## src/rtl/lsu_ctrl.sv

```systemverilog
// -----------------------------------------------------------------------------
// lsu_ctrl
//
// Load/store control stage in front of the data memory (DMEM). It accepts one
// load or store request at a time on a valid/ready channel and checks its
// size, range and alignment. A legal request becomes a single-cycle DMEM read
// or write strobe. The result is returned on a valid/ready response channel
// as read data plus an error code. Only one request is in flight at a time:
// REQ_READY is low from acceptance until the response handshake completes.
//
// Build option:
//   LSU_MISALIGN_TRAP_EN  defined   : misaligned half/word requests fault with
//                                     RSP_ERR=01 and never reach DMEM.
//                         undefined : misaligned requests are not faulted. The
//                                     low address bits are cleared (half: bit 0,
//                                     word: bits [1:0]) and the access proceeds.
//
// Parameters:
//   ADDR_W         DMEM byte-address width. REQ_ADDR[31:ADDR_W] must be zero.
//
// Ports:
//   CLK            clock; all logic runs on the rising edge
//   RST_N          synchronous active-low reset
//   REQ_VALID      request valid
//   REQ_READY      request ready (high only in IDLE and out of reset)
//   REQ_WE         1 = store, 0 = load
//   REQ_SIZE       00 byte, 01 half, 10 word, 11 illegal
//   REQ_SIGN       load sign-extend select (passed through to DMEM)
//   REQ_ADDR       byte address
//   REQ_WDATA      store data, LSB-aligned
//   RSP_VALID      response valid
//   RSP_READY      response ready
//   RSP_RDATA      load data; 0 for stores and faults
//   RSP_ERR        00 ok, 01 misaligned, 10 out-of-range, 11 illegal size
//   DMEM_RDEN      DMEM read strobe (one cycle)
//   DMEM_WEN       DMEM write strobe (one cycle)
//   DMEM_BYTE_SEL  access size to DMEM, encoded as REQ_SIZE
//   DMEM_SIGN      extension select to DMEM
//   DMEM_ADDR      byte address to DMEM
//   DMEM_WDATA     write data to DMEM
//   DMEM_RDATA     DMEM read data, valid the cycle after the RDEN strobe
// -----------------------------------------------------------------------------
module lsu_ctrl #(
  parameter int ADDR_W = 14
) (
  input  logic              CLK,
  input  logic              RST_N,
  input  logic              REQ_VALID,
  output logic              REQ_READY,
  input  logic              REQ_WE,
  input  logic [1:0]        REQ_SIZE,
  input  logic              REQ_SIGN,
  input  logic [31:0]       REQ_ADDR,
  input  logic [31:0]       REQ_WDATA,
  output logic              RSP_VALID,
  input  logic              RSP_READY,
  output logic [31:0]       RSP_RDATA,
  output logic [1:0]        RSP_ERR,
  output logic              DMEM_RDEN,
  output logic              DMEM_WEN,
  output logic [1:0]        DMEM_BYTE_SEL,
  output logic              DMEM_SIGN,
  output logic [ADDR_W-1:0] DMEM_ADDR,
  output logic [31:0]       DMEM_WDATA,
  input  logic [31:0]       DMEM_RDATA
);

  localparam logic [1:0] SZ_BYTE = 2'b00;
  localparam logic [1:0] SZ_HALF = 2'b01;
  localparam logic [1:0] SZ_WORD = 2'b10;
  localparam logic [1:0] SZ_ILL  = 2'b11;

  localparam logic [1:0] ERR_OK    = 2'b00;
  localparam logic [1:0] ERR_MIS   = 2'b01;
  localparam logic [1:0] ERR_RANGE = 2'b10;
  localparam logic [1:0] ERR_SIZE  = 2'b11;

  typedef enum logic [1:0] {
    IDLE  = 2'b00,
    ISSUE = 2'b01,
    WAIT  = 2'b10,
    RESP  = 2'b11
  } state_t;

  state_t              state_reg;
  logic                we_reg;
  logic                rsp_valid_reg;
  logic [31:0]         rsp_rdata_reg;
  logic [1:0]          rsp_err_reg;
  logic                dmem_rden_reg;
  logic                dmem_wen_reg;
  logic [1:0]          dmem_byte_sel_reg;
  logic                dmem_sign_reg;
  logic [ADDR_W-1:0]   dmem_addr_reg;
  logic [31:0]         dmem_wdata_reg;

  logic                range_bad;
  logic [1:0]          fault_code;
  logic [ADDR_W-1:0]   addr_issue;

  // ---------------------------------------------------------------------------
  // Request checks (evaluated on the live request; only used at acceptance)
  // ---------------------------------------------------------------------------

  // Any set bit above the DMEM window is out of range. With a full 32-bit
  // window there is nothing to check.
  generate
    if (ADDR_W < 32) begin : g_range
      assign range_bad = |REQ_ADDR[31:ADDR_W];
    end else begin : g_no_range
      assign range_bad = 1'b0;
    end
  endgenerate

`ifdef LSU_MISALIGN_TRAP_EN
  logic misaligned;
  assign misaligned = ((REQ_SIZE == SZ_HALF) && REQ_ADDR[0]) ||
                      ((REQ_SIZE == SZ_WORD) && (REQ_ADDR[1:0] != 2'b00));
`endif

  // Priority: illegal size, then out-of-range, then misalignment.
  always_comb begin
    fault_code = ERR_OK;
    if (REQ_SIZE == SZ_ILL) begin
      fault_code = ERR_SIZE;
    end else if (range_bad) begin
      fault_code = ERR_RANGE;
`ifdef LSU_MISALIGN_TRAP_EN
    end else if (misaligned) begin
      fault_code = ERR_MIS;
`endif
    end
  end

  // Address presented to DMEM. When misalignment is not trapped, it is
  // silently rounded down to the natural boundary of the access size.
  always_comb begin
    addr_issue = REQ_ADDR[ADDR_W-1:0];
`ifndef LSU_MISALIGN_TRAP_EN
    if (REQ_SIZE == SZ_HALF) begin
      addr_issue[0] = 1'b0;
    end else if (REQ_SIZE == SZ_WORD) begin
      addr_issue[1:0] = 2'b00;
    end
`endif
  end

  // ---------------------------------------------------------------------------
  // Control FSM with registered outputs
  // ---------------------------------------------------------------------------
  always_ff @(posedge CLK) begin
    if (!RST_N) begin
      state_reg         <= IDLE;
      we_reg            <= 1'b0;
      rsp_valid_reg     <= 1'b0;
      rsp_rdata_reg     <= '0;
      rsp_err_reg       <= ERR_OK;
      dmem_rden_reg     <= 1'b0;
      dmem_wen_reg      <= 1'b0;
      dmem_byte_sel_reg <= SZ_BYTE;
      dmem_sign_reg     <= 1'b0;
      dmem_addr_reg     <= '0;
      dmem_wdata_reg    <= '0;
    end else begin
      // Strobes are single-cycle: they are raised only on the transition
      // into ISSUE and fall back on the next edge.
      dmem_rden_reg <= 1'b0;
      dmem_wen_reg  <= 1'b0;

      case (state_reg)
        IDLE: begin
          if (REQ_VALID) begin
            we_reg <= REQ_WE;
            if (fault_code != ERR_OK) begin
              // Faults bypass DMEM entirely; the DMEM-side registers keep
              // their previous contents.
              rsp_valid_reg <= 1'b1;
              rsp_rdata_reg <= '0;
              rsp_err_reg   <= fault_code;
              state_reg     <= RESP;
            end else begin
              dmem_rden_reg     <= ~REQ_WE;
              dmem_wen_reg      <= REQ_WE;
              dmem_byte_sel_reg <= REQ_SIZE;
              dmem_sign_reg     <= REQ_SIGN;
              dmem_addr_reg     <= addr_issue;
              dmem_wdata_reg    <= REQ_WDATA;
              state_reg         <= ISSUE;
            end
          end
        end

        ISSUE: begin
          if (we_reg) begin
            rsp_valid_reg <= 1'b1;
            rsp_rdata_reg <= '0;
            rsp_err_reg   <= ERR_OK;
            state_reg     <= RESP;
          end else begin
            state_reg <= WAIT;
          end
        end

        WAIT: begin
          // DMEM registered the read on the edge that ended ISSUE, so its
          // data is present during this cycle.
          rsp_valid_reg <= 1'b1;
          rsp_rdata_reg <= DMEM_RDATA;
          rsp_err_reg   <= ERR_OK;
          state_reg     <= RESP;
        end

        RESP: begin
          if (RSP_READY) begin
            rsp_valid_reg <= 1'b0;
            state_reg     <= IDLE;
          end
        end

        default: begin
          state_reg <= IDLE;
        end
      endcase
    end
  end

  // Ready is gated by the reset input so that no request is acknowledged
  // while reset is being applied.
  assign REQ_READY     = RST_N && (state_reg == IDLE);

  assign RSP_VALID     = rsp_valid_reg;
  assign RSP_RDATA     = rsp_rdata_reg;
  assign RSP_ERR       = rsp_err_reg;
  assign DMEM_RDEN     = dmem_rden_reg;
  assign DMEM_WEN      = dmem_wen_reg;
  assign DMEM_BYTE_SEL = dmem_byte_sel_reg;
  assign DMEM_SIGN     = dmem_sign_reg;
  assign DMEM_ADDR     = dmem_addr_reg;
  assign DMEM_WDATA    = dmem_wdata_reg;

endmodule

```

## config.mk

```make
export PLATFORM = ihp-sg13g2
export DESIGN_NAME = lsu_ctrl
export DESIGN_NICKNAME = d
export VERILOG_FILES = /design/src/rtl/lsu_ctrl.sv
export SDC_FILE = /design/constraint.sdc
export NUM_CORES = 1
export LEC_CHECK = 0
export BUFFER_PORTS_ARGS = -buffer_cell sg13g2_buf_2
export CAP_MARGIN = 20
export CELL_PAD_IN_SITES_DETAIL_PLACEMENT = 0
export CELL_PAD_IN_SITES_GLOBAL_PLACEMENT = 1
export CORE_MARGIN = 18
export CORE_UTILIZATION = 35
export CTS_BUF_LIST = sg13g2_buf_4
export DETAILED_ROUTE_END_ITERATION = 7
export GPL_TIMING_DRIVEN = 0
export PLACE_DENSITY_LB_ADDON = 0.08
export SLEW_MARGIN = 20
export SYNTH_ARGS = -nofsm -noshare
export SYNTH_HDL_FRONTEND = slang
export SYNTH_SLANG_ARGS = --single-unit
```

## constraint.sdc

```tcl
create_clock -name CLK -period 1.1 [get_ports CLK]
set_input_delay 0.11 -clock CLK [delete_from_list [all_inputs] [get_ports CLK]]
set_output_delay 0.11 -clock CLK [all_outputs]
set_load 0.01 [all_outputs]
```

## ihp-sg13g2_excerpts/config.mk

```make
# Some lines of ihp-sg13g2/config.mk
# A value set with ?= is a default, which the design's own settings replace.
export DONT_USE_CELLS += \
sg13g2_lgcp_1 \
sg13g2_sighold \
sg13g2_slgcp_1 \
sg13g2_dfrbp_2
export MIN_ROUTING_LAYER    ?= Metal2
export MAX_ROUTING_LAYER    ?= Metal5
```

## ihp-sg13g2_excerpts/tech.lef

```lef
# Some lines of ihp-sg13g2/lef/sg13g2_tech.lef
LAYER Metal2
  TYPE ROUTING ;
  DIRECTION VERTICAL ;
  PITCH 0.48 ;
  WIDTH 0.20 ;
END Metal2
LAYER Metal3
  TYPE ROUTING ;
  DIRECTION HORIZONTAL ;
  PITCH 0.42 ;
  WIDTH 0.20 ;
END Metal3
LAYER Metal4
  TYPE ROUTING ;
  DIRECTION VERTICAL ;
  PITCH 0.48 ;
  WIDTH 0.20 ;
END Metal4
LAYER Metal5
  TYPE ROUTING ;
  DIRECTION HORIZONTAL ;
  PITCH 0.42 ;
  WIDTH 0.20 ;
END Metal5
# Some lines of ihp-sg13g2/lef/sg13g2_stdcell.lef
SITE CoreSite
  CLASS CORE ;
  SIZE 0.48 BY 3.78 ;
END CoreSite
```

## ihp-sg13g2_excerpts/setRC.tcl

```tcl
# Some lines of ihp-sg13g2/setRC.tcl
# Resistance in kohm and capacitance in pF, per um of wire. Final timing uses extracted values instead.
set_layer_rc -layer Metal2 -resistance 2.53519E-03 -capacitance 1.69121E-04
set_layer_rc -layer Metal3 -resistance 1.54329E-03 -capacitance 1.82832E-04
set_layer_rc -layer Metal4 -resistance 6.31424E-04 -capacitance 1.66454E-04
set_layer_rc -layer Metal5 -resistance 6.84051E-04 -capacitance 8.57431E-05
set_wire_rc -signal -resistance 2.07259E-03 -capacitance 1.73072E-04
set_wire_rc -clock -resistance 2.48603E-03 -capacitance 1.44812E-04
```

## ihp-sg13g2_excerpts/cells.lib

```liberty
/* Excerpt of the cell library that the flow read, with its values unchanged. It holds, for a
   selection of cell families, the type with the most total area after synthesis of run 1. Some
   cells of the worst setup path after synthesis of run 1 are included. Delay tables are given for
   some arcs of that path. Other cells, attributes and tables are omitted. */
/* ihp-sg13g2/lib/sg13g2_stdcell_typ_1p20V_25C.lib */
library (sg13g2_stdcell_typ_1p20V_25C) {
  delay_model : table_lookup;
  capacitive_load_unit (1,pf);
  leakage_power_unit : "1pW";
  time_unit : "1ns";
  voltage_unit : "1V";
  nom_temperature : 25;
  nom_voltage : 1.2;
  operating_conditions (sg13g2_stdcell_typ_1p20V_25C) {
    process : 1;
    temperature : 25;
    voltage : 1.2;
  }
  lu_table_template (TIMING_DELAY_7x7ds1) {
    variable_1 : input_net_transition;
    variable_2 : total_output_net_capacitance;
  }
  cell (sg13g2_a21o_1) {
    area : 12.7008;
    cell_leakage_power : 158.296;
    pin (X) {
      direction : "output";
      function : "((A1*A2)+B1)";
      max_capacitance : 0.3;
    }
    pin (A1) {
      direction : "input";
      capacitance : 0.00271758;
      rise_capacitance : 0.00270998;
      fall_capacitance : 0.00272519;
    }
    pin (A2) {
      direction : "input";
      capacitance : 0.00280734;
      rise_capacitance : 0.00285139;
      fall_capacitance : 0.00276328;
    }
    pin (B1) {
      direction : "input";
      capacitance : 0.00263163;
      rise_capacitance : 0.00269596;
      fall_capacitance : 0.00256731;
    }
  }
  cell (sg13g2_buf_16) {
    area : 45.36;
    pin (X) {
      direction : "output";
      function : "A";
      max_capacitance : 4.8;
      timing () {
        related_pin : "A";
        timing_sense : positive_unate;
        timing_type : combinational;
        cell_rise (TIMING_DELAY_7x7ds1) {
          index_1 ("0.0186, 0.0966, 0.174, 0.3294, 0.6408, 1.263, 2.5074");
          index_2 ("0.001, 0.3744, 0.624, 1.0368, 1.728, 2.88, 4.8");
          values ( \
            "0.0559696, 0.129942, 0.174003, 0.246122, 0.366899, 0.567565, 0.901839", \
            "0.09361, 0.168776, 0.212744, 0.284899, 0.405533, 0.606663, 0.940961", \
            "0.118026, 0.195208, 0.238981, 0.311206, 0.431669, 0.632459, 0.966917", \
            "0.153532, 0.234971, 0.278392, 0.350112, 0.470125, 0.670778, 1.00496", \
            "0.20233, 0.294003, 0.336776, 0.408536, 0.527923, 0.72739, 1.06152", \
            "0.267844, 0.375442, 0.419163, 0.490642, 0.60992, 0.808407, 1.14129", \
            "0.357741, 0.487835, 0.534002, 0.609052, 0.728364, 0.926306, 1.25873" \
          );
        }
      }
    }
    pin (A) {
      direction : "input";
      capacitance : 0.0170499;
      rise_capacitance : 0.0173358;
      fall_capacitance : 0.016764;
    }
  }
  cell (sg13g2_dfrbpq_1) {
    area : 48.9888;
    cell_leakage_power : 510.516;
    pin (Q) {
      direction : "output";
      function : "IQ";
      max_capacitance : 0.3;
      timing () {
        related_pin : "CLK";
        timing_sense : non_unate;
        timing_type : rising_edge;
        cell_fall (TIMING_DELAY_7x7ds1) {
          index_1 ("0.0186, 0.0966, 0.174, 0.3294, 0.6408, 1.263, 2.5074");
          index_2 ("0.001, 0.0234, 0.039, 0.0648, 0.108, 0.18, 0.3");
          values ( \
            "0.154285, 0.209118, 0.243731, 0.300859, 0.396453, 0.555453, 0.820278", \
            "0.191894, 0.246853, 0.281603, 0.338701, 0.434144, 0.593605, 0.857955", \
            "0.217177, 0.272107, 0.306819, 0.363899, 0.459339, 0.618299, 0.883161", \
            "0.253708, 0.308658, 0.343414, 0.400468, 0.495945, 0.654813, 0.919667", \
            "0.304544, 0.359502, 0.394272, 0.451322, 0.546755, 0.705678, 0.97054", \
            "0.373717, 0.428682, 0.463415, 0.520528, 0.615938, 0.774976, 1.03977", \
            "0.460282, 0.51517, 0.549932, 0.607023, 0.702482, 0.861511, 1.12629" \
          );
        }
      }
    }
    pin (CLK) {
      direction : "input";
      capacitance : 0.00276968;
      rise_capacitance : 0.00296935;
      fall_capacitance : 0.00253673;
    }
    pin (D) {
      direction : "input";
      capacitance : 0.00141962;
      rise_capacitance : 0.00140953;
      fall_capacitance : 0.00142972;
    }
    pin (RESET_B) {
      direction : "input";
      capacitance : 0.00508666;
      rise_capacitance : 0.00509659;
      fall_capacitance : 0.00507838;
    }
    ff (IQ,IQN) {
      clear : "RESET_B'";
      clocked_on : "CLK";
      next_state : "D";
    }
  }
  cell (sg13g2_nand3_1) {
    area : 9.072;
    cell_leakage_power : 87.1848;
    pin (Y) {
      direction : "output";
      function : "!(A*B*C)";
      max_capacitance : 0.3;
    }
    pin (A) {
      direction : "input";
      capacitance : 0.00287977;
      rise_capacitance : 0.00291574;
      fall_capacitance : 0.0028438;
    }
    pin (B) {
      direction : "input";
      capacitance : 0.00300949;
      rise_capacitance : 0.00311491;
      fall_capacitance : 0.00290407;
    }
    pin (C) {
      direction : "input";
      capacitance : 0.00297917;
      rise_capacitance : 0.00310025;
      fall_capacitance : 0.00285809;
    }
  }
  cell (sg13g2_o21ai_1) {
    area : 9.072;
    cell_leakage_power : 126.64;
    pin (Y) {
      direction : "output";
      function : "!((A1+A2)*B1)";
      max_capacitance : 0.3;
      timing () {
        related_pin : "A2";
        timing_sense : negative_unate;
        timing_type : combinational;
        cell_rise (TIMING_DELAY_7x7ds1) {
          index_1 ("0.0186, 0.0966, 0.174, 0.3294, 0.6408, 1.263, 2.5074");
          index_2 ("0.001, 0.0234, 0.039, 0.0648, 0.108, 0.18, 0.3");
          values ( \
            "0.0584838, 0.216364, 0.323736, 0.501108, 0.797254, 1.29094, 2.11355", \
            "0.0878974, 0.251992, 0.359716, 0.537206, 0.834034, 1.32767, 2.1505", \
            "0.108542, 0.286795, 0.394957, 0.572486, 0.869307, 1.3633, 2.186", \
            "0.138326, 0.351492, 0.466028, 0.646014, 0.942668, 1.43697, 2.25916", \
            "0.182284, 0.454787, 0.590403, 0.787454, 1.09313, 1.58775, 2.4096", \
            "0.246029, 0.602823, 0.773941, 1.01491, 1.36082, 1.8818, 2.7062", \
            "0.341258, 0.812032, 1.03885, 1.34698, 1.78162, 2.39048, 3.28783" \
          );
        }
      }
    }
    pin (A1) {
      direction : "input";
      capacitance : 0.00337155;
      rise_capacitance : 0.00346418;
      fall_capacitance : 0.00327892;
    }
    pin (A2) {
      direction : "input";
      capacitance : 0.0033406;
      rise_capacitance : 0.00352754;
      fall_capacitance : 0.00315366;
    }
    pin (B1) {
      direction : "input";
      capacitance : 0.00320963;
      rise_capacitance : 0.00329962;
      fall_capacitance : 0.00311964;
    }
  }
}
```

## Use of the excerpt's cells after synthesis of run 1

Instances and area:

| cell | number | total area (um^2) |
|---|---|---|
| dfrbpq_1 | 89 | 4360.0 |
| o21ai_1 | 54 | 489.9 |
| nand3_1 | 52 | 471.7 |
| a21o_1 | 34 | 431.8 |
| buf_16 | 3 | 136.1 |
| other types (17) | 146 | 1255.5 |
| all cells | 378 | 7145.1 |

## Slew, load and delay along the worst setup path after synthesis of run 1

OpenSTA, ideal clock, no wires.

| start of the path | value |
|---|---|
| kind | reg2reg |
| clock arrival at the launching flip-flop | 0.0000 ns |

Arcs:

| cell | timing arc | transitions | input slew (ns) | fanout | load (pF) | arc delay (ns) | output arrival (ns) |
|---|---|---|---|---|---|---|---|
| dfrbpq_1 | CLK -> Q | rise -> fall | 0.0000 | 7 | 0.0200 | 0.1919 | 0.1919 |
| nor2_1 | B -> Y | fall -> rise | 0.0690 | 5 | 0.0152 | 0.1391 | 0.3309 |
| nand3_1 | A -> Y | rise -> fall | 0.1460 | 3 | 0.0083 | 0.1318 | 0.4628 |
| o21ai_1 | A2 -> Y | fall -> rise | 0.1104 | 4 | 0.0109 | 0.1655 | 0.6283 |
| and2_1 | B -> X | rise -> rise | 0.1534 | 1 | 0.0087 | 0.1415 | 0.7698 |
| buf_8 | A -> X | rise -> rise | 0.0511 | 6 | 0.0606 | 0.0951 | 0.8649 |
| buf_16 | A -> X | rise -> rise | 0.0444 | 10 | 0.0285 | 0.0739 | 0.9388 |
| a21o_1 | A2 -> X | rise -> rise | 0.0223 | 1 | 0.0014 | 0.0876 | 1.0263 |

| at the end point | value |
|---|---|
| data arrival time | 1.0263 ns |
| required time | 0.9833 ns |
| setup slack | -0.0430 ns |

==> results_dict.tcl, run 1 <==
set metrics [dict create \
    post-route-period-util_pct 107.1 \
    ant_nets 0 \
    routed_wl_um 19580 \
    hold_path_class "primary input to flip-flop" \
    grt.total_usage_pct 7.927 \
    end_kind "flip-flop" \
    ys_seq_area_share_pct 61.02 \
    clockPowerShare_pct 20.1 \
    die_area_um2 32000 \
    status "complete, but fails checks" \
    max_stage_delay_ns 0.20 \
    drc 0 \
    synth_top_cells_by_area "dfrbpq_1 61%, o21ai_1 6.9%, nand3_1 6.6%, a21o_1 6.0%, nand2_1 5.2%" \
    cts.sinks 89 \
    start_util_pct 35.84 \
    vias_per_cell 4.848 \
    fin_nets 890 \
    dr.pass1.iters 5 \
    power_frac_seq_pct 68.7 \
    placed_cells 685 \
    first_global_vias 4100 \
    worstSetupPathType "flip-flop to flip-flop" \
    grt_pass1_wl_um 28040 \
    critPathTopFamily "buffers and inverters" \
    p_comb_share_pct 11.3 \
    grt_overflow 0 \
    synth_ff_type "dfrbpq_1" \
    syn_inst 378 \
    crit_arrival_ns 1.35 \
    violations "fanout limit, setup timing" \
    timing_hold_violations_final 0 \
    required_ns 1.27 \
    coreArea_um2 19940 \
    vias 3835 \
    cts.clk_slew.worst_paths_ns 0.05 \
    finalCriticalPeriod_ns 1.178 \
    netlist_top_cells_count "89 x dfrbpq_1, 54 x o21ai_1, 52 x nand3_1, 51 x nand2_1" \
    slew_violations 0 \
    cts_tree "built" \
    yosysTopAreaCell "dfrbpq_1" \
    rsz0062_at_grt "true" \
    finalSetupViolCount 37 \
    die_w_um 178.9 \
    cts-root-buf "buf_4" \
    cp_max_fo 8 \
    powerDensity_nw_per_um2 539.7 \
    fin_cells 791 \
    crit_top_cell "buf_16" \
    synth_top_area_share_pct 61.02 \
    syn_to_final_growth_pct 69.96 \
    cp-start-kind "flip-flop" \
    io_buffers 190 \
    antenna_found_initial 0 \
    die_y_um 178.9 \
    power_switching_share_pct 16.13 \
    p_int_mw 5.496 \
    skew_ns 0.007182 \
    maxCapViolCount 0 \
    gp_congestion 0.5797 \
    vdd_drop_max_v 0.01271 \
    avgSynthCellArea_um2 18.90 \
    yosysWarningCount 1 \
    cp_slowest_cell "dfrbpq_2" \
    p_sw_mw 1.057 \
    wl_per_cell_um 24.75 \
    grt_max_degree 17 \
    synth_most_common_cell "dfrbpq_1" \
    ios 191 \
    tightest_slew_ns 0.1749 \
    crit_buf_inv 4 \
    diodes 0 \
    netlist-cell-type-count 22 \
    setup-tns-final_ns -1.908 \
    rows 37 \
    netlist_area_um2 7145 \
    drv_fanout 1 \
    p_leak_nw 588.9 \
    cts_buffer_depth 2 \
    synth_seq_cells 89 \
    cts_max_level 4 \
    insertion_delay_ns 0.29 \
    dp_hpwl_um 14650 \
    drt_iter0_drc 162 \
    clock.fmax_mhz 848.9 \
    final_util_pct 60.91 \
    layout_setup_ws_ns -0.07795 \
    cp_cell_sequence "nor2_2, nand3_1, buf_1, o21ai_1, and2_1, buf_8, buf_16, buf_16, a21o_1" \
    nWellTaps 0 \
    cts_buffers 17 \
    slew_headroom_pct 93.02 \
    drive_gt1_share_pct 32.87 \
]
## cells in the final DEF (no fill, tap or decap)
cell type      instances
buf_2                200
tiehi                 89
dfrbpq_1              87
dlygate4sd3_1         59
o21ai_1               54
nand3_1               52
nand2_1               51
buf_1                 39
and2_1                34
a21o_1                34
buf_16                28
buf_4                 18
inv_1                 12
a21oi_1                5
nor4_2                 4
nand2b_1               4
nor2_1                 3
buf_8                  3
nor3_1                 3
nor2_2                 2
nand4_1                2
dfrbpq_2               2
inv_2                  1
or3_2                  1
a22oi_1                1
nor3_2                 1
nor2b_1                1
a221oi_1               1
## power groups by stage
stage	sequential (mW)	combinational, mW	clock (mW)
final	4.50	0.739	1.31
after floorplan	4.58	0.249	0
after global placement	4.56	0.507	0
after global routing	4.50	0.804	1.52
after detailed placement	4.56	0.532	0
after CTS	4.50	0.724	1.39
## final cells by class
cell class                 instances  area (µm²)
clock buffer                      17       246.8
timing repair buffer             303        3745
sequential                        89        4364
buffer                            27       671.3
fill                            1038        7795
tie                               89       645.9
inverter                           6       34.47
multi-input combinational        253        2399
clock inverter                     7       38.10
## logic make-up after synthesis
group	share of synthesized area [%]
buffers and inverters	5.510
other	0.1016
AND/OR/NAND/NOR	19.48
flip-flops	61.02
AO/OA/AOI/OAI	13.89
## path summary, 6_finish.rpt
kind | from | to | slack [ns] | cells past startpoint
max | state_reg[0] | RSP_RDATA[27] | -0.08 | 9
min reg2reg | DMEM_WDATA[18] | DMEM_WDATA[18] | 0.30 | 2
max reg2reg | state_reg[0] | RSP_RDATA[27] | -0.08 | 9
min | DMEM_RDATA[6] | RSP_RDATA[6] | 0.04 | 3
## what timing repair did
action	CTS	global route
hold buffers	51	9
setup buffers	14	15
endpoints found under the setup margin	84	85
pin swaps	8	77
endpoints found under the hold margin	52	9
gates resized for setup	56	43
## metal layers
layer | up-vias | routed length [µm] | share of wire, % | global-route usage [%]
Metal1 | 2105 | - | - | -
Metal2 | 1692 | 10490 | 54 | 19.28
Metal3 | 38 | 8851 | 45 | 13.06
Metal4 | 0 | 230 | 1.2 | 0
Metal5 | - | 0 | 0 | 0
## worst register-to-register path, stage by stage, from the launching register on
cell      delay (ns)
dfrbpq_2        0.20
nor2_2          0.07
nand3_1         0.09
buf_1           0.10
o21ai_1         0.14
and2_1          0.14
buf_8           0.10
buf_16          0.08
buf_16          0.07
a21o_1          0.09
## metrics by stage
stage	hold slack, ns	power, mW	setup WS, ns	cell area, µm²
floorplan	0.1687	4.825	-0.01843	7787
global placement	0.2519	5.069	-0.2782	9511
detailed placement	0.2629	5.097	-0.4942	9722
CTS	0.001312	6.608	-0.07273	11300
global route	0.0008417	6.818	-0.1812	12140
finish	0.04024	6.554	-0.07795	12140
(Power assumes the default switching activity.)
==> inputs of run 2 (changes only) <==
ABC_AREA = 1   (was not set)
==> run 2 against run 1 <==
- the run ends with fanout limit unresolved
- critical endpoint is now DMEM_WDATA[12]
- sequential share of layout area down 0.39 points
- via count up 1.4%
- clock power about the same
- largest cell class is now registers
==> results_dict.tcl, run 2 <==
set metrics [dict create \
    status "complete, but fails checks" \
    violations "fanout limit" \
    syn_inst 422 \
    fill_cells 1145 \
    cts_tree "built" \
    drc 0 \
    gp_congestion 0.5498 \
    slew_headroom_pct 88.98 \
    vdd_drop_max_v 0.01379 \
    nWellTaps 0 \
    final_cell_mix "199 x buf_2, 128 x nand2_1, 89 x tiehi" \
    layout_setup_ws_ns 0.02496 \
    cp_slowest_cell "dfrbpq_2" \
    maxCapViolCount 0 \
    setup-tns-final_ns 0 \
    grt_pass1_wl_um 30530 \
    synth_comb_area_leader "simple AND/OR/NAND/NOR gates" \
    cts.sinks 89 \
    grt_use_metal2_pct 21.36 \
    die_y_um 181.0 \
    netlist-cell-type-count 21 \
    synth_ff_type "dfrbpq_1" \
    avgSynthCellArea_um2 17.44 \
    max_stage_delay_ns 0.21 \
    dp_hpwl_um 15320 \
    first_global_vias 4265 \
    grt_max_degree 17 \
    synth-compound-area-share_pct 13.04 \
    worstSetupPathType "flip-flop to flip-flop" \
    start_util_pct 35.46 \
    grt_use_metal3_pct 12.80 \
    r2r_end "DMEM_WDATA[12]" \
    busiest_layer "Metal2" \
    crit_buf_inv 4 \
    cts.clk_slew.worst_paths_ns 0.05 \
    slew_violations 0 \
    synth_seq_cells 89 \
    regToRegStartpoint "state_reg[1]" \
    coreArea_um2 20750 \
    hold_path_class "primary input to flip-flop" \
    netlist_area_um2 7359 \
    synth_simple_gate_area_share_pct 23.03 \
    rsz0062_at_grt "true" \
    cts_max_level 4 \
    end_kind "flip-flop" \
    rrSetupSlack_ns 0.02 \
    wl_per_cell_um 23.94 \
    ios 191 \
    cts_buffer_depth 2 \
    muxShareOfSynthArea_pct 0 \
    cp-startpoint "state_reg[1]" \
    vias 3889 \
    fin_nets 942 \
    critPathTopFamily "simple AND/OR/NAND/NOR gates" \
    insertion_delay_ns 0.29 \
    cp_max_fo 8 \
    drt_iter0_drc 133 \
    grt.total_usage_pct 8.286 \
    final_util_pct 59.15 \
    netlist_top_cells_count "145 x nand2_1, 89 x dfrbpq_1, 56 x a21oi_1, 33 x nand2_2, 29 x a21oi_2" \
    rows 38 \
    yosysTopAreaCell "dfrbpq_1" \
    yosysWarningCount 1 \
    crit_arrival_ns 1.24 \
    clock.fmax_mhz 930.2 \
    finalCriticalPeriod_ns 1.075 \
    io_buffers 190 \
    diodes 0 \
    timing_hold_violations_final 0 \
    cp_cell_sequence "nor2_2, inv_2, nor2_2, nor2b_2, buf_8, buf_4, buf_8, nand2_1, a21oi_2" \
    routed_wl_um 20180 \
    finalSetupViolCount 0 \
    tightest_slew_ns 0.2764 \
    die_area_um2 32760 \
    synth_most_common_cell "nand2_1" \
    powerDensity_nw_per_um2 563.2 \
    globalRoutemetal4Util_pct 0 \
    dp_slack_ns -0.5216 \
    antenna_found_initial 0 \
    cts_buffers 17 \
    r2r_cells 9 \
    cp-endpoint "DMEM_WDATA[12]" \
    synth_top_area_share_pct 59.25 \
    ys_seq_area_share_pct 59.25 \
    cts-root-buf "buf_4" \
    required_ns 1.27 \
    drive_gt1_share_pct 41.52 \
    die_w_um 181.0 \
    synth_top_cells_by_area "dfrbpq_1 59%, nand2_1 14%, a21oi_1 6.9%, a21oi_2 5.7%, nand2_2 4.9%" \
    p_leak_nw 614.9 \
    final_common_cell "buf_2" \
    post-route-period-util_pct 97.73 \
    vias_per_cell 4.613 \
    skew_ns 0.004971 \
    drv_fanout 1 \
    crit_cells 9 \
    dr.pass1.iters 4 \
    ant_nets 0 \
    synthXorXnorAreaFrac_pct 0 \
    syn_to_final_growth_pct 66.81 \
    cp-start-kind "flip-flop" \
    grt_overflow 0 \
]
[run 2: routing by layer]
layer	vias to the layer above	wire length (µm)
Metal5	-	0
Metal3	38	8810
Metal4	0	133
Metal2	1668	11230
Metal1	2183	-
[run 2: power by group]
| part | total (mW) | internal (mW) | switching (mW) |
|---|---|---|---|
| Clock | 1.33 | 0.584 | 0.746 |
| Sequential | 4.55 | 4.51 | 0.0456 |
| Combinational | 1.03 | 0.586 | 0.447 |
[run 2: cell type report]
cell class / instances / area (µm²) / share of cell area [%]
Buffer: 25 / 435.5 / 3.547
Clock buffer: 17 / 246.8 / 2.010
Clock inverter: 7 / 38.10 / 0.3104
Inverter: 9 / 63.50 / 0.5173
Multi-Input combinational cell: 297 / 2801 / 22.82
Sequential cell: 89 / 4364 / 35.55
Tie cell: 89 / 645.9 / 5.262
Timing Repair Buffer: 310 / 3681 / 29.99
[run 2: worst min-delay path by stage]
stage | end | cells past startpoint | startpoint | slack [ns]
6_report | RSP_ERR[0] | 3 | RST_N | 0.004
5_1_grt | we_reg | 3 | RST_N | -0.03
4_1_cts | we_reg | 3 | RST_N | -0.02
3_5_place_dp | DMEM_RDEN | 2 | REQ_WE | 0.24
3_3_place_gp | DMEM_RDEN | 2 | REQ_WE | 0.24
2_1_floorplan | DMEM_RDEN | 1 | REQ_WE | 0.17
[run 2: cells by family after synthesis]
kind of cell | Yosys count
simple gates | 209
compound gates | 88
buf+inv | 35
flops | 89
other cells | 1
[run 2: tightest hold or removal path, cell delays in order]
cell and delay [ns]:
buf_2 0.08, nand2_1 0.04, nor2_1 0.03
[run 2: stage by stage]
| stage | instances | hold slack, ns | cell area [µm²] | power [mW] |
|---|---|---|---|---|
| 3_3_place_gp | 700 | 0.2406 | 9722 | 5.261 |
| 2_1_floorplan | 510 | 0.1687 | 7998 | 4.973 |
| 5_1_grt | 843 | -0.02792 | 12280 | 7.178 |
| 4_1_cts | 841 | -0.01562 | 11880 | 6.884 |
| 3_5_place_dp | 725 | 0.2408 | 9903 | 5.299 |
| 6_report | 843 | 0.003717 | 12280 | 6.914 |
[run 2: timing repair]
item                       in CTS  in global routing
setup buffers                  13                  5
pin swaps                      10                  6
setup endpoints to repair      79                 80
hold buffers                   80                  1
hold endpoints to repair       83                  4
resized for setup              52                 54
==> inputs of run 3 (changes only) <==
PLACE_DENSITY_LB_ADDON = 0.1   (was 0.08)
==> run 3 against run 2 <==
- the run ends with fanout limit, setup timing unresolved
- power up 0.76%
- highest routed layer unchanged
- fmax down 3.9%
- clock power about the same
- core utilization down 0.087 points
- setup slack worse by 0.043 ns
- critical endpoint is now DMEM_ADDR[10]
- first-iteration DRC count down 23%
- via count up 1.5%
- global-route usage down 0.14 points
- final area down 0.15%
- worst hold slack better by 0.056 ns
==> results_dict.tcl, run 3 (synthesis results as in run 2) <==
set metrics [dict create \
    grt.total_usage_pct 8.147 \
    crit_top_cell "buf_16" \
    coreArea_um2 20750 \
    drc 0 \
    finalSetupViolCount 7 \
    wl_per_cell_um 23.48 \
    min_from "RSP_READY" \
    post-route-period-util_pct 101.6 \
    ant_nets 0 \
    regToRegStartpoint "state_reg[0]" \
    drt_iter0_drc 103 \
    cp-start-kind "flip-flop" \
    place_area_um2 9903 \
    vdd_drop_max_v 0.02011 \
    status "complete, but fails checks" \
    cts.clk_slew.worst_paths_ns 0.05 \
    finalCriticalPeriod_ns 1.118 \
    cts_buffers 17 \
    p_leak_nw 626.4 \
    multiInputGateArea_um2 2740 \
    dp_hpwl_um 15220 \
    cp-startpoint "state_reg[0]" \
    cts-root-buf "buf_4" \
    fill_cells 1114 \
    dp_slack_ns -0.5462 \
    maxCapViolCount 0 \
    nWellTaps 0 \
    cts.sinks 89 \
    crit_buf_inv 6 \
    skew_ns 0.005633 \
    tightest_slew_ns 0.2753 \
    critPathTopFamily "buffers and inverters" \
    powerDensity_nw_per_um2 568.3 \
    required_ns 1.27 \
    start_util_pct 35.46 \
    cp_cell_sequence "nor2_2, inv_2, nor2_2, nor2b_2, buf_8, buf_8, buf_16, buf_16, buf_16, nand2_1, a21oi_1" \
    ios 191 \
    io_buffers 190 \
    cp_max_fo 8 \
    cp_slowest_cell "dfrbpq_2" \
    violations "fanout limit, setup timing" \
    final_cell_mix "202 x buf_2, 135 x nand2_1, 89 x tiehi" \
    end_kind "flip-flop" \
    slew_violations 0 \
    layout_setup_ws_ns -0.01814 \
    gp_congestion 0.5610 \
    die_y_um 181.0 \
    worstSetupPathType "flip-flop to flip-flop" \
    cts_max_level 4 \
    die_area_um2 32760 \
    max_stage_delay_ns 0.20 \
    dr.pass1.iters 4 \
    slew_headroom_pct 89.02 \
    grt_overflow 0 \
    grt_pass1_wl_um 30090 \
    final-seq-area_um2 4364 \
    grt_max_degree 17 \
    clock.fmax_mhz 894.3 \
    die_w_um 181.0 \
    cts_buffer_depth 2 \
    vias 3946 \
    fin_nets 951 \
    timing_hold_violations_final 0 \
    crit_arrival_ns 1.28 \
    hold_path_class "primary input to flip-flop" \
    drive_gt1_share_pct 40.02 \
    setup-tns-final_ns -0.05576 \
    insertion_delay_ns 0.29 \
    drv_fanout 1 \
    first_global_vias 4367 \
    final_common_cell "buf_2" \
    syn_to_final_growth_pct 66.57 \
    rsz0062_at_grt "true" \
    post-route-cell-area_um2 12260 \
    antenna_found_initial 0 \
    diodes 0 \
    cts_tree "built" \
    rows 38 \
    vias_per_cell 4.631 \
    routed_wl_um 20000 \
]
run 3: through the flow:
stage               cells  util [%]  hold WS, ns  power (mW)
floorplan             510         -       0.1687       4.973
global placement      700     46.84       0.2399       5.263
detailed placement    725     47.72       0.2413       5.302
CTS                   844     57.36     0.004855       6.893
global route          852     59.07      0.03196       7.235
finish                852     59.07      0.06017       6.966
run 3: routing by layer:
metal / wire (µm) / GRT usage (%) / vias up
Metal5: 0 / 0 / -
Metal4: 134 / 0 / 0
Metal3: 9248 / 13.35 / 17
Metal2: 10620 / 19.99 / 1730
Metal1: - / - / 2199
run 3: worst min-delay path, cell delays in order:
cell,delay [ns]
buf_2,0.05
nor2_1,0.06
inv_1,0.04
a21oi_1,0.05
run 3: final cells by class:
cell class,instances,area share (%)
multi-input combinational,297,22.35
clock inverter,7,0.3108
clock buffer,17,2.013
sequential,89,35.60
inverter,9,0.4589
buffer,25,3.197
tie,89,5.269
timing repair buffer,319,30.80
run 3: timing repair:
item | 4_1_cts | 5_1_grt
hold buffers | 80 | 3
endpoints found under the setup margin | 79 | 81
endpoints found under the hold margin | 82 | 3
setup buffers | 17 | 9
resized for setup | 54 | 33
pin swaps | 11 | 6
run 3: report_power, final:
group | total, mW | internal (mW) | switching, mW
logic | 1.08 | 0.619 | 0.463
registers | 4.55 | 4.51 | 0.0447
clock network | 1.33 | 0.584 | 0.750
total | 6.97 | 5.71 | 1.26
run 3: path summary, 6_finish.rpt:
check                  endpoint  slack, ns  depth (start not counted)
setup / recovery  DMEM_ADDR[10]      -0.02                         11
hold / removal     state_reg[1]       0.06                          4
setup reg to reg  DMEM_ADDR[10]      -0.02                         11
hold reg to reg      RSP_ERR[0]       0.30                          2
